File: src/rtl/scan_pkg.sv
// Shared types and constants for the two-requester bounded-scan controller.
package scan_pkg;

  localparam int unsigned W             = 11;
  localparam int unsigned DEFAULT_BOUND = 500;

  typedef logic [W-1:0] idx_t;

  typedef enum logic [1:0] {
    StIdle,
    StRun,
    StDone
  } state_e;

endpackage

File: src/rtl/scan_arbiter_ctrl_if.sv
// Requester-side bundle of the scan controller; clock and reset stay outside.
interface scan_arbiter_ctrl_if;
  import scan_pkg::*;

  logic [1:0] req;
  idx_t       bound0;
  idx_t       bound1;
  logic       sel0;
  logic       sel1;
  logic       step;
  logic [1:0] gnt;
  logic       busy;
  idx_t       x;
  idx_t       m;
  idx_t       n;
  logic       hit;
  logic       done;
  logic       done_id;

  modport master (
    output req, bound0, bound1, sel0, sel1, step,
    input  gnt, busy, x, m, n, hit, done, done_id
  );

  modport slave (
    input  req, bound0, bound1, sel0, sel1, step,
    output gnt, busy, x, m, n, hit, done, done_id
  );

endinterface

File: src/rtl/rr_arb2.sv
// Two-requester round-robin arbiter; the requester served last loses a tie.
module rr_arb2 (
  input  logic       clk,
  input  logic       rst_n,
  input  logic [1:0] req,
  input  logic       upd,
  output logic [1:0] gnt
);

  logic last_q;

  always_comb begin
    gnt = 2'b00;
    case (req)
      2'b01:   gnt = 2'b01;
      2'b10:   gnt = 2'b10;
      2'b11:   gnt = last_q ? 2'b01 : 2'b10;
      default: gnt = 2'b00;
    endcase
  end

  // Recording the winner at grant time is equivalent to recording it at release:
  // no arbitration happens while a scan is in flight.
  always_ff @(posedge clk or negedge rst_n) begin
    if (!rst_n) begin
      last_q <= 1'b1;
    end else if (upd && (gnt != 2'b00)) begin
      last_q <= gnt[1];
    end
  end

endmodule

File: src/rtl/scan_arbiter_ctrl.sv
// Grants one bounded-scan engine to two requesters in turn and reports each scan result.
module scan_arbiter_ctrl
  import scan_pkg::*;
(
  input logic                 clk,
  input logic                 rst_n,
  scan_arbiter_ctrl_if.slave  bus
);

  state_e     state_q;
  logic [1:0] gnt_q;
  logic       busy_q;
  idx_t       x_q;
  idx_t       m_q;
  idx_t       n_q;
  logic       hit_q;
  logic       done_q;
  logic       done_id_q;
  logic       owner_q;

  logic [1:0] arb_gnt;
  logic       arb_upd;
  logic       sel_g;
  logic       req_g;

  assign arb_upd = (state_q == StIdle);

  rr_arb2 u_arb (
    .clk   (clk),
    .rst_n (rst_n),
    .req   (bus.req),
    .upd   (arb_upd),
    .gnt   (arb_gnt)
  );

  assign sel_g = owner_q ? bus.sel1 : bus.sel0;
  assign req_g = owner_q ? bus.req[1] : bus.req[0];

  always_ff @(posedge clk or negedge rst_n) begin
    if (!rst_n) begin
      state_q   <= StIdle;
      gnt_q     <= 2'b00;
      busy_q    <= 1'b0;
      x_q       <= '0;
      m_q       <= '0;
      n_q       <= idx_t'(DEFAULT_BOUND);
      hit_q     <= 1'b0;
      done_q    <= 1'b0;
      done_id_q <= 1'b0;
      owner_q   <= 1'b0;
    end else begin
      case (state_q)
        StIdle: begin
          if (arb_gnt != 2'b00) begin
            gnt_q   <= arb_gnt;
            owner_q <= arb_gnt[1];
            n_q     <= arb_gnt[1] ? bus.bound1 : bus.bound0;
            x_q     <= '0;
            m_q     <= '0;
            hit_q   <= 1'b0;
            busy_q  <= 1'b1;
            state_q <= StRun;
          end
        end
        StRun: begin
          // Abort wins over completion; the result registers keep their values.
          if (!req_g) begin
            gnt_q   <= 2'b00;
            busy_q  <= 1'b0;
            state_q <= StIdle;
          end else if (x_q >= n_q) begin
            done_q    <= 1'b1;
            done_id_q <= owner_q;
            state_q   <= StDone;
          end else if (bus.step) begin
            x_q <= x_q + idx_t'(1);
            if (sel_g) begin
              m_q   <= x_q;
              hit_q <= 1'b1;
            end
          end
        end
        StDone: begin
          done_q  <= 1'b0;
          gnt_q   <= 2'b00;
          busy_q  <= 1'b0;
          state_q <= StIdle;
        end
        default: state_q <= StIdle;
      endcase
    end
  end

  assign bus.gnt     = gnt_q;
  assign bus.busy    = busy_q;
  assign bus.x       = x_q;
  assign bus.m       = m_q;
  assign bus.n       = n_q;
  assign bus.hit     = hit_q;
  assign bus.done    = done_q;
  assign bus.done_id = done_id_q;

endmodule

File: src/flat_wrapper.sv
// flat-port wrapper written by rule: the top's interface ports become plain ports
module scan_arbiter_ctrl_flat import scan_pkg::*;
  (clk, rst_n, bus_req, bus_bound0, bus_bound1, bus_sel0, bus_sel1, bus_step, bus_gnt, bus_busy, bus_x, bus_m, bus_n, bus_hit, bus_done, bus_done_id);
  scan_arbiter_ctrl_if bus_i ();
  input logic clk;
  input logic rst_n;
  input wire logic [$bits(bus_i.req)-1:0] bus_req;
  input wire logic [$bits(bus_i.bound0)-1:0] bus_bound0;
  input wire logic [$bits(bus_i.bound1)-1:0] bus_bound1;
  input wire logic [$bits(bus_i.sel0)-1:0] bus_sel0;
  input wire logic [$bits(bus_i.sel1)-1:0] bus_sel1;
  input wire logic [$bits(bus_i.step)-1:0] bus_step;
  output wire logic [$bits(bus_i.gnt)-1:0] bus_gnt;
  output wire logic [$bits(bus_i.busy)-1:0] bus_busy;
  output wire logic [$bits(bus_i.x)-1:0] bus_x;
  output wire logic [$bits(bus_i.m)-1:0] bus_m;
  output wire logic [$bits(bus_i.n)-1:0] bus_n;
  output wire logic [$bits(bus_i.hit)-1:0] bus_hit;
  output wire logic [$bits(bus_i.done)-1:0] bus_done;
  output wire logic [$bits(bus_i.done_id)-1:0] bus_done_id;
  assign bus_i.req = bus_req;
  assign bus_i.bound0 = bus_bound0;
  assign bus_i.bound1 = bus_bound1;
  assign bus_i.sel0 = bus_sel0;
  assign bus_i.sel1 = bus_sel1;
  assign bus_i.step = bus_step;
  assign bus_gnt = bus_i.gnt;
  assign bus_busy = bus_i.busy;
  assign bus_x = bus_i.x;
  assign bus_m = bus_i.m;
  assign bus_n = bus_i.n;
  assign bus_hit = bus_i.hit;
  assign bus_done = bus_i.done;
  assign bus_done_id = bus_i.done_id;
  scan_arbiter_ctrl u_core (.clk(clk), .rst_n(rst_n), .bus(bus_i));
endmodule
File: config.mk
export PLATFORM = ihp-sg13g2
export DESIGN_NAME = scan_arbiter_ctrl_flat
export DESIGN_NICKNAME = d
export VERILOG_FILES = /design/src/rtl/scan_pkg.sv /design/src/rtl/scan_arbiter_ctrl_if.sv /design/src/rtl/rr_arb2.sv /design/src/rtl/scan_arbiter_ctrl.sv /design/src/flat_wrapper.sv
export SDC_FILE = /design/constraint.sdc
export NUM_CORES = 1
export LEC_CHECK = 0
export BUFFER_PORTS_ARGS = -buffer_cell sg13g2_buf_2
export CAP_MARGIN = 10
export CORE_MARGIN = 35
export CORE_UTILIZATION = 30
export DETAILED_ROUTE_END_ITERATION = 16
export HOLD_SLACK_MARGIN = 0.1
export PLACE_DENSITY_LB_ADDON = 0.3
export SLEW_MARGIN = 30
export SYNTH_ARGS = -nofsm -noshare
export SYNTH_HDL_FRONTEND = slang
export SYNTH_SLANG_ARGS = --single-unit
File: constraint.sdc
create_clock -name clk -period 4.1 [get_ports clk]
set_clock_uncertainty 0.15 [all_clocks]
set_input_delay 0.82 -clock clk [delete_from_list [all_inputs] [get_ports clk]]
set_output_delay 0.82 -clock clk [all_outputs]
set_load 0.01 [all_outputs]
* Yosys cells after proc, flatten, opt, wreduce, memory -nomap -nowiden
Cells that the tools add are included.
** Storage, ports and cells
- Flip-flop bits (word level) :: 43
- Word-level logic and storage cells :: 73
** Cells by class
- $lt $le $gt $ge :: 1
- Add/sub/neg operators :: 1
- Equality and inequality tests :: 13
- Reduce and logical (&&, ||, !) cells :: 13
- Multiplexer cells :: 34
** Operators by type and width (number)
- 11-bit 2-to-1 mux :: 9
- 11-bit case mux with 2 select lines :: 2
- 2-bit 2-to-1 mux :: 6
- 2-bit case mux with 3 select lines :: 2
- 11-bit by 1-bit adder with 11-bit output (second input constant) :: 1
- 11-bit >= comparator :: 1
- 1-bit 2-to-1 mux :: 11
- 3-bit AND reduction :: 3
- 2-bit by 1-bit != test with 1-bit output (second input constant) :: 4
- 2-bit equality test (second input constant) :: 3
- 2-bit != test (second input constant) :: 3
- 6-bit AND reduction :: 1
- 2-bit nonzero test :: 3
- 5-bit AND reduction :: 1
- 2-bit by 1-bit equality test with 1-bit output (second input constant) :: 2
- 1-bit case mux with 2 select lines :: 2
- 2-bit case mux with 2 select lines :: 1
- 2-bit AND reduction :: 2
- 3-bit != test (second input constant) :: 1
- 1-bit case mux with 3 select lines :: 1
- 3-bit nonzero test :: 1
- 2-bit zero test :: 1
- 1-bit logical AND :: 1

* Depth between registers and ports, before layout
Gate-level depths: netlist (run 1).
- Depth after elaboration :: 6
- Gate-level depth with buffers :: 10
- Depth with buffers taken out :: 7

* Hierarchy
Synthesis (run 1) repeated with hierarchy kept, for this count alone.
** Second synthesis, totals
- Cells, all modules :: 265
- Area, all modules :: 4359.9 um2
** Modules (own cells, without submodules)
- scan_arbiter_ctrl :: area each 4251.1 um2, cells each 257, instances 1
- rr_arb2 :: area each 108.9 um2, cells each 8, instances 1

* Worst setup path before layout (run 1)
OpenSTA, ideal clock, no wires.
- Path kind :: input to register
- Start point :: in bus_req[0]
- End point :: reg u_core.m_q[5], in the netlist u_core.bus.m[5]
- Data required time :: 3.823 ns
- Path buffers :: 2
- Arrival :: 1.739 ns
- Stages :: 9
- Setup time :: 0.127 ns
- Path slack :: 2.084 ns
- Cells stage by stage :: mux2_2 > a22oi_1 > nor2_1 > o21ai_1 > or4_1 > buf_4 > a21o_2 > buf_8 > o21ai_1
** Between the ends
- Word-level cells in the longest chain between the ends :: 5
- Elaborated cells on any way between the ends :: 9
** RTL lines
- start: declaration :: RTL line flat_wrapper.sv:7 : input wire logic [$bits(bus_i.req)-1:0] bus_req;
- 2-bit equality test or 2-bit by 1-bit equality test with 1-bit output (tied branches) :: RTL line rr_arb2.sv:14 : case (req)
- 2-bit case mux with 3 select lines :: RTL line rr_arb2.sv:14
- 2-bit nonzero test :: RTL line scan_arbiter_ctrl.sv:54 : if (arb_gnt != 2'b00) begin
- 2-bit by 1-bit != test with 1-bit output (no line)
- 6-bit AND reduction (no line) (*)
- end signal: assignment :: RTL line scan_arbiter_ctrl.sv:78 : m_q <= x_q;
- end: declaration :: RTL line scan_arbiter_ctrl.sv:14 : idx_t m_q;
Every way passes the cells marked *; elsewhere a longest branch is shown, timed or not.
A chain may end at the register's enable or synchronous reset.

* Final worst setup path (run 1)
- Start point :: in bus_req[0]
- End point :: reg u_core.x_q[2], in the netlist u_core.bus.x[2]
** Between the ends
- Word-level cells in the longest chain between the ends :: 5
- Elaborated cells on any way between the ends :: 9
** RTL lines
- 2-bit equality test or 2-bit by 1-bit equality test with 1-bit output (tied branches) :: RTL line rr_arb2.sv:14
- 2-bit case mux with 3 select lines :: RTL line rr_arb2.sv:14
- 2-bit nonzero test :: RTL line scan_arbiter_ctrl.sv:54
- 2-bit by 1-bit != test with 1-bit output (no line)
- 5-bit AND reduction (no line) (*)
- end signal: assignment :: RTL line scan_arbiter_ctrl.sv:76 : x_q <= x_q + idx_t'(1);
- end: declaration :: RTL line scan_arbiter_ctrl.sv:13 : idx_t x_q;
Marked as above.

==> results of run 1 <==
==> cells by family after synthesis <==
group                     share of synthesized area [%]
muxes                                              8.59
xor gates and xnor gates                          0.720
AOI/OAI and AO/OA                                  16.8
DFF                                                52.2
and+or+nand+nor                                    15.5
buffers and inverters                              6.12
==> metrics by stage <==
| stage | instances | utilization, % |
|---|---|---|
| 2_1_floorplan | 237 | - |
| 3_5_place_dp | 310 | 36.6 |
| 4_1_cts | 324 | 37.8 |
| 6_report | 324 | 37.8 |
| 3_3_place_gp | 310 | 36.6 |
| 5_1_grt | 324 | 37.8 |
==> registers in the layout, summed over array words and instances, names as in the netlist, 2 cells and up <==
register and flops:
u_core.bus.m 11, u_core.bus.n 11, u_core.bus.gnt 2, u_core.state_q 2, u_core.bus.x 11
==> cells in the final DEF, fill, tap and decap left out, drive strengths merged <==
master / count
or2: 3
o21ai: 38
nand3: 5
a21o: 12
nand2b: 9
and2: 4
nand4: 4
nor2b: 6
nor3: 4
nand2: 25
xor2: 2
a21oi: 8
a22oi: 4
nor4: 2
or4: 1
dfrbpq: 43
or3: 2
inv: 31
buf: 90
a221oi: 4
mux2: 19
nor2: 8
==> power groups by stage <==
stage | combinational [mW] | sequential (mW) | clock [mW]
CTS | 0.396 | 0.780 | 0.188
floorplan | 0.245 | 0.783 | 0
detailed placement | 0.394 | 0.788 | 0
finish | 0.384 | 0.777 | 0.181
global placement | 0.392 | 0.785 | 0
global route | 0.433 | 0.791 | 0.202
==> area by class of cell <==
class,count,share of cell area (%)
flip-flops and latches,43,43.9
multi-input cells,160,35.0
repair buffers,81,14.8
inverters,26,2.95
clock buffers,9,2.72
clock inverters,5,0.568
==> how the worst min path moves through the flow <==
stage	from	end	slack, ns	cells past startpoint
3_3_place_gp	u_core.bus.m[3]$_DFFE_PN0P_	u_core.bus.m[3]$_DFFE_PN0P_	0.13	2
6_report	u_core.bus.m[7]$_DFFE_PN0P_	u_core.bus.m[7]$_DFFE_PN0P_	0.13	2
5_1_grt	u_core.bus.m[3]$_DFFE_PN0P_	u_core.bus.m[3]$_DFFE_PN0P_	0.15	2
4_1_cts	u_core.bus.m[7]$_DFFE_PN0P_	u_core.bus.m[7]$_DFFE_PN0P_	0.14	2
3_5_place_dp	u_core.bus.m[0]$_DFFE_PN0P_	u_core.bus.m[0]$_DFFE_PN0P_	0.13	2
2_1_floorplan	u_core.u_arb.last_q$_DFFE_PN1P_	u_core.u_arb.last_q$_DFFE_PN1P_	0.12	2
==> worst max-delay path, stage by stage <==
cell     delay (ns)
buf_2          0.06
mux2_2         0.12
a22oi_1        0.07
nor2_1         0.09
o21ai_1        0.14
or4_1          0.20
buf_1          0.14
buf_1          0.17
nor4_1         0.14
a21o_1         0.11
==> metal layers <==
metal / GRT usage (%) / vias up / wire length [µm]
Metal1: - / 1020 / -
Metal2: 7.29 / 812 / 4380
Metal3: 7.43 / 16 / 5050
Metal4: 0 / 0 / 49
Metal5: 0 / - / 0
==> flow_summary_export.csv, run 1 <==
group,metric,value,unit
timing,finalCriticalPeriod,2.09,ns
flow_run,cap_violations,0,
power,power.switching,0.373,mW
timing,setup_tns,0,ns
floorplanning,coreArea,12700,µm²
floorplanning,die-width,186,µm
clock_network,root_buffer,"buf_4",
synth,yosysWarnings,1,
final_layout,seqCellArea,2110,µm²
grt,grt_pass1_vias,1966,
clock_network,clk_pin_slew,0.04,ns
power,vdd_drop_max,3410,µV
synth,syn_inst,237,
place,dp_slack,1.78,ns
timing,setup_viol,0,
floorplanning,die_h,186,µm
clock_network,cts_setup_buffers,0,
final_layout,design_area,4800,µm²
timing,relSlewSlack,81.6,%
timing,finalWorstSetupSlack,2.01,ns
grt,antenna_found_initial,0,
drt,postRouteAntennaNets,0,
grt,grt_max_degree,9,
clock_network,cts_tree,"built",
synth,ys_seq_area_share,52.2,%
worst_setup_path,rr_worst_depth,9,
min_path,min_path_type,"flop to flop",
final_layout,final_nets,350,
worst_setup_path,critPathLaunch,"bus_req[0]",
drt,vias,1848,
worst_setup_path,endpoint_kind,"flop",
drt,first_pass_iters,4,
power,clockPowerShare,13.5,%
worst_setup_path,start_kind,"input pin",
clock_network,ctsResizeCount,0,
synth,syn_avg_cell_area,17.0,µm²
worst_setup_path,arrival,2.06,ns
worst_setup_path,r2r-start,"u_core.bus.x[1]$_DFFE_PN0P_",
synth,yosysTopAreaCell,"dfrbpq_1",
drt,routed_wl,9480,µm
timing,drv_slew,0,
timing,grt_setup_unrepaired,"false",
power,powerDensity,280,nW/µm²
worst_setup_path,r2r-end,"u_core.bus.x[4]$_DFFE_PN0P_",
timing,drv_fanout,0,
worst_setup_path,cp.required,4.06,ns
synth,ys_top_cells_by_count,"43 x dfrbpq_1, 38 x o21ai_1, 26 x inv_1",
timing,tightest_slew,0.461,ns
place,gp_congestion,0.542,
floorplanning,dieArea,34600,µm²
timing,fmaxAchievable,478,MHz
clock_network,cts_made_buffers,9,
synth,syn_nets,266,
synth,netlist.area_leader.share,52.2,%
floorplanning,start_util,31.8,%
drt,drt-wirelength-per-cell,29.3,µm
synth,synth.most_common_cell,"dfrbpq_1",
grt,grt_pass1_wl,13700,µm
final_layout,multiInputGateArea,1680,µm²
floorplanning,row_count,29,
drt,drt-initial-drc-count,79,
power,power.share.switching,27.8,%
synth,netlist_area,4030,µm²
timing,fin_crit_sh,51.0,%
final_layout,n_antenna_cell,0,
run_status,status,"finished, final reports clean",
grt,track_usage,3.69,%
synth,post_synth_main_area_contributors,"dfrbpq_1 52%, o21ai_1 8.5%, mux2_1 8.1%",
worst_setup_path,path_max_fanout,8,
clock_network,clk_latency,0.23,ns
clock_network,ctsHoldBuffers,0,
worst_setup_path,crit_end,"u_core.bus.x[2]$_DFFE_PN0P_",
power,total_power,1.34,mW
drt,avgViaCountPerCell,5.70,
drt,post-route-drc-count,0,
place,port_buffers,67,
worst_setup_path,crit_type,"input pin to flop",
place,dpl_cell_area,4640,µm²
final_layout,drive_gt1_share,24.4,%
clock_network,cts_sinks,43,
power,p_leak,510,nW
floorplanning,io-pin-count,68,
place,dp_hpwl,7900,µm
final_layout,syn2layout_area_growth,18.9,%
grt,grt.overflow.total,0,
final_layout,fillers,827,
power,comb_power_share,28.6,%
timing,final_hold_viol_count,0,
clock_network,cts_max_level,3,
timing,whs,0.135,ns
synth,ys_ff_latch,43,
synth,ys_types,27,
floorplanning,tapCellCount,0,
power,p_int,0.969,mW
power,pwr-share-seq,57.9,%
synth,ys.flop_type,"dfrbpq_1",
worst_setup_path,rrSetupSlack,2.04,ns
clock_network,cts.path.max_buffers,2,
Power figures use the tool's default switching activity.
==> run 2: changes to the inputs <==
Clock period 4.1 ns to 2 ns, I/O delays scaled along.
==> flow_summary_export.csv, run 2 (synthesis results as in run 1) <==
group,metric,value,unit
place,dp.cells,316,
drt,post-route-drc-count,0,
drt,avgViaCountPerCell,5.77,
floorplanning,row_count,29,
timing,finalCriticalPeriod,1.76,ns
floorplanning,coreArea,12700,µm²
drt,drt-initial-drc-count,100,
grt,grt.overflow.total,0,
final_layout,layout_commonest_cell,"buf_2",
final_layout,most-common-layout-cells,"67 x buf_2, 43 x dfrbpq_1, 38 x o21ai_1",
power,comb_power_share,29.3,%
power,power.share.switching,27.8,%
grt,grt_max_degree,9,
grt,grt_pass1_vias,1960,
floorplanning,die_h,186,µm
power,p_leak,503,nW
timing,setup_viol,0,
clock_network,ctsResizeCount,0,
grt,antenna_found_initial,0,
worst_setup_path,endpoint_kind,"flop",
final_layout,syn2layout_area_growth,20.4,%
drt,first_pass_iters,4,
floorplanning,dieArea,34600,µm²
worst_setup_path,slowest_stage,"or4_1",
clock_network,clk_pin_slew,0.04,ns
timing,setup_tns,0,ns
place,port_buffers,67,
power,pwr-share-seq,57.4,%
final_layout,fin_cells,330,
worst_setup_path,arrival,1.71,ns
clock_network,cts_tree,"built",
timing,final_hold_viol_count,0,
floorplanning,io-pin-count,68,
timing,whs,0.136,ns
worst_setup_path,slowest_delay,0.28,ns
worst_setup_path,path_max_fanout,8,
final_layout,drive_gt1_share,24.2,%
clock_network,cts_setup_buffers,0,
flow_run,cap_violations,0,
drt,routed_wl,9640,µm
timing,tightest_slew,0.426,ns
power,p_int,2.00,mW
grt,track_usage,3.80,%
worst_setup_path,cp.required,1.95,ns
power,clockPowerShare,13.3,%
run_status,status,"finished, final reports clean",
power,total_power,2.77,mW
timing,fin_crit_sh,88.1,%
clock_network,cts.path.max_buffers,2,
grt,grt_pass1_wl,13900,µm
clock_network,cts_max_level,3,
min_path,min_path_type,"flop to flop",
timing,drv_fanout,0,
clock_network,root_buffer,"buf_4",
power,power.switching,0.770,mW
timing,drv_slew,0,
floorplanning,start_util,31.8,%
worst_setup_path,crit_type,"flop to flop",
power,powerDensity,570,nW/µm²
worst_setup_path,start_kind,"flop",
final_layout,final_nets,356,
drt,vias,1905,
place,dp_hpwl,8090,µm
power,vdd_drop_max,8560,µV
timing,grt_setup_unrepaired,"false",
drt,drt-wirelength-per-cell,29.2,µm
final_layout,final_util,38.3,%
timing,finalWorstSetupSlack,0.238,ns
clock_network,cts_sinks,43,
clock_network,ctsHoldBuffers,0,
timing,relSlewSlack,83.0,%
worst_setup_path,path_cells,"inv_1 > nand3_1 > o21ai_1 > a221oi_1 > buf_1 > or4_1 > a21o_2 > buf_1 > o21ai_1",
timing,fmaxAchievable,568,MHz
final_layout,fillers,852,
clock_network,clk_latency,0.24,ns
floorplanning,die-width,186,µm
place,dpl_cell_area,4700,µm²
drt,postRouteAntennaNets,0,
final_layout,design_area,4860,µm²
floorplanning,tapCellCount,0,
place,gp_congestion,0.546,
clock_network,cts_made_buffers,9,
final_layout,n_antenna_cell,0,
place,dp_slack,0.226,ns
## run 2: layer usage
metal / vias to the layer above / track usage (%) / wire length [µm]
Metal1: 1030 / - / -
Metal2: 863 / 7.95 / 4520
Metal3: 12 / 7.30 / 5060
Metal4: 0 / 0 / 61
Metal5: - / 0 / 0
## run 2: power groups by stage
| stage | Combinational (mW) | Clock [mW] | Sequential, mW |
|---|---|---|---|
| finish | 0.811 | 0.369 | 1.59 |
| global route | 0.922 | 0.421 | 1.61 |
| CTS | 0.833 | 0.381 | 1.59 |
| detailed placement | 0.830 | 0 | 1.61 |
| global placement | 0.821 | 0 | 1.61 |
| floorplan | 0.503 | 0 | 1.60 |
## run 2: worst paths after layout
check	from	end	slack (ns)	cells after the start
worst max-delay path	u_core.bus.x[4]$_DFFE_PN0P_	u_core.bus.m[5]$_DFFE_PN0P_	0.24	9
worst min-delay path	u_core.bus.m[2]$_DFFE_PN0P_	u_core.bus.m[2]$_DFFE_PN0P_	0.14	2
worst max register to register	u_core.bus.x[4]$_DFFE_PN0P_	u_core.bus.m[5]$_DFFE_PN0P_	0.24	9
worst min register to register	u_core.bus.m[2]$_DFFE_PN0P_	u_core.bus.m[2]$_DFFE_PN0P_	0.14	2
max in group asynchronous	rst_n	u_core.bus.x[10]$_DFFE_PN0P_	0.94	3
min in group asynchronous	rst_n	u_core.bus.n[0]$_DFFE_PN0P_	0.24	1
## run 2: critical path, delay by kind of cell, from the launching register on
kind,cells,cell delay [ns]
AOI/OAI and AO/OA,4,0.46
buffers and inverters,3,0.42
DFF,1,0.22
and+or+nand+nor,2,0.38
## run 2: final cells by class
type	count	area [µm²]	share of cell area, %
repair buffers	87	769	15.8
clock buffers	9	131	2.69
multi-input cells	160	1680	34.6
clock inverters	5	27.2	0.561
flip-flops and latches	43	2110	43.4
inverters	26	142	2.91
==> run 3: changes to the inputs <==
Settings changed: RECOVER_POWER set to 100.
==> flow_summary_export.csv, run 3 (synthesis results as in run 1) <==
group,metric,value,unit
drt,postRouteAntennaNets,0,
place,port_buffers,67,
drt,routed_wl,9560,µm
floorplanning,io-pin-count,68,
final_layout,syn2layout_area_growth,17.9,%
clock_network,cts_max_level,3,
clock_network,clk_latency,0.24,ns
drt,vias,1892,
floorplanning,tapCellCount,0,
timing,fin_crit_sh,88.0,%
power,vdd_drop_max,6630,µV
timing,fmaxAchievable,568,MHz
final_layout,design_area,4760,µm²
grt,grt.busiest_layer,"Metal2",
grt,track_usage,3.80,%
final_layout,drive_gt1_share,10.9,%
timing,setup_tns,0,ns
worst_setup_path,endpoint_kind,"flop",
clock_network,cts_sinks,43,
place,dpl_cell_area,4700,µm²
timing,finalCriticalPeriod,1.76,ns
final_layout,final_nets,356,
timing,drv_fanout,0,
min_path,min_path_type,"flop to flop",
timing,relSlewSlack,84.6,%
final_layout,layout_commonest_cell,"buf_1",
grt,globalRoutemetal2Util,7.95,%
worst_setup_path,path_max_fanout,8,
clock_network,root_buffer,"buf_4",
drt,drt-initial-drc-count,106,
grt,gr-usage-metal4,0,%
timing,final_hold_viol_count,0,
power,p_leak,505,nW
timing,tightest_slew,0.385,ns
grt,grt_pass1_wl,13900,µm
floorplanning,coreArea,12700,µm²
timing,setup_viol,0,
final_layout,n_antenna_cell,0,
grt,grt_max_degree,9,
clock_network,cts.path.max_buffers,2,
worst_setup_path,start_kind,"flop",
worst_setup_path,cp.required,1.96,ns
flow_run,cap_violations,0,
floorplanning,die_h,186,µm
power,powerDensity,571,nW/µm²
drt,drt-wirelength-per-cell,29.0,µm
worst_setup_path,arrival,1.72,ns
floorplanning,die-width,186,µm
timing,drv_slew,0,
final_layout,most-common-layout-cells,"61 x buf_1, 43 x dfrbpq_1, 38 x o21ai_1",
drt,post-route-drc-count,0,
clock_network,ctsResizeCount,0,
floorplanning,row_count,29,
drt,avgViaCountPerCell,5.73,
clock_network,clk_pin_slew,0.04,ns
grt,antenna_found_initial,0,
grt,grt.overflow.total,0,
place,dp_hpwl,8090,µm
clock_network,cts_made_buffers,9,
drt,first_pass_iters,4,
floorplanning,dieArea,34600,µm²
place,gp_congestion,0.546,
run_status,status,"finished, final reports clean",
final_layout,fillers,867,
grt,grt_pass1_vias,1960,
grt,grt_util_metal3,7.30,%
clock_network,ctsHoldBuffers,0,
timing,grt_setup_unrepaired,"false",
clock_network,cts_tree,"built",
clock_network,cts_setup_buffers,0,
worst_setup_path,crit_type,"flop to flop",
floorplanning,start_util,31.8,%
==> run 3: path summary, 6_finish.rpt <==
check / cells past startpoint / to / slack [ns] / from
max in group asynchronous: 3 / u_core.bus.x[10]$_DFFE_PN0P_ / 0.87 / rst_n
setup reg to reg: 9 / u_core.bus.m[0]$_DFFE_PN0P_ / 0.24 / u_core.bus.n[6]$_DFFE_PN1P_
min in group asynchronous: 1 / u_core.bus.n[0]$_DFFE_PN0P_ / 0.30 / rst_n
hold reg to reg: 2 / u_core.bus.m[2]$_DFFE_PN0P_ / 0.13 / u_core.bus.m[2]$_DFFE_PN0P_
setup / recovery: 9 / u_core.bus.m[0]$_DFFE_PN0P_ / 0.24 / u_core.bus.n[6]$_DFFE_PN1P_
hold / removal: 2 / u_core.bus.m[2]$_DFFE_PN0P_ / 0.13 / u_core.bus.m[2]$_DFFE_PN0P_
==> run 3: metrics by stage <==
step | std cells | setup WS [ns] | power (mW) | hold WS [ns] | util, %
after global placement | 316 | 0.259 | 2.43 | 0.126 | 37.0
after CTS | 330 | 0.232 | 2.81 | 0.139 | 38.3
after floorplan | 237 | 0.404 | 2.11 | 0.121 | -
final | 330 | 0.241 | 2.72 | 0.134 | 37.5
after global routing | 330 | 0.0307 | 2.91 | 0.144 | 37.5
after detailed placement | 316 | 0.226 | 2.44 | 0.125 | 37.0
==> run 3: metal layers <==
layer   part of all wire, %  wire (µm)  vias up
Metal2                   47       4480      845
Metal1                    -          -     1033
Metal4                 0.74         71        0
Metal5                    0          0        -
Metal3                   52       5010       14
==> run 3: worst max-delay path: stages (launching register included) <==
cell and delay [ns]:
dfrbpq_1 0.22, inv_1 0.08, a221oi_1 0.16, nand4_1 0.16
a221oi_1 0.11, buf_1 0.17, or4_1 0.18, a21o_1 0.15
buf_1 0.18, o21ai_1 0.08
==> run 3: cell type report <==
type | count | area (µm²) | area share (%)
repair buffers | 87 | 679 | 14.3
clock inverters | 5 | 27.2 | 0.572
clock buffers | 9 | 131 | 2.75
inverters | 26 | 142 | 2.97
multi-input cells | 160 | 1670 | 35.2
flip-flops and latches | 43 | 2110 | 44.3
==> run 3: power by group <==
group,total (mW),switching [mW],internal [mW]
clock network,0.369,0.196,0.173
logic,0.763,0.449,0.314
registers,1.59,0.120,1.47
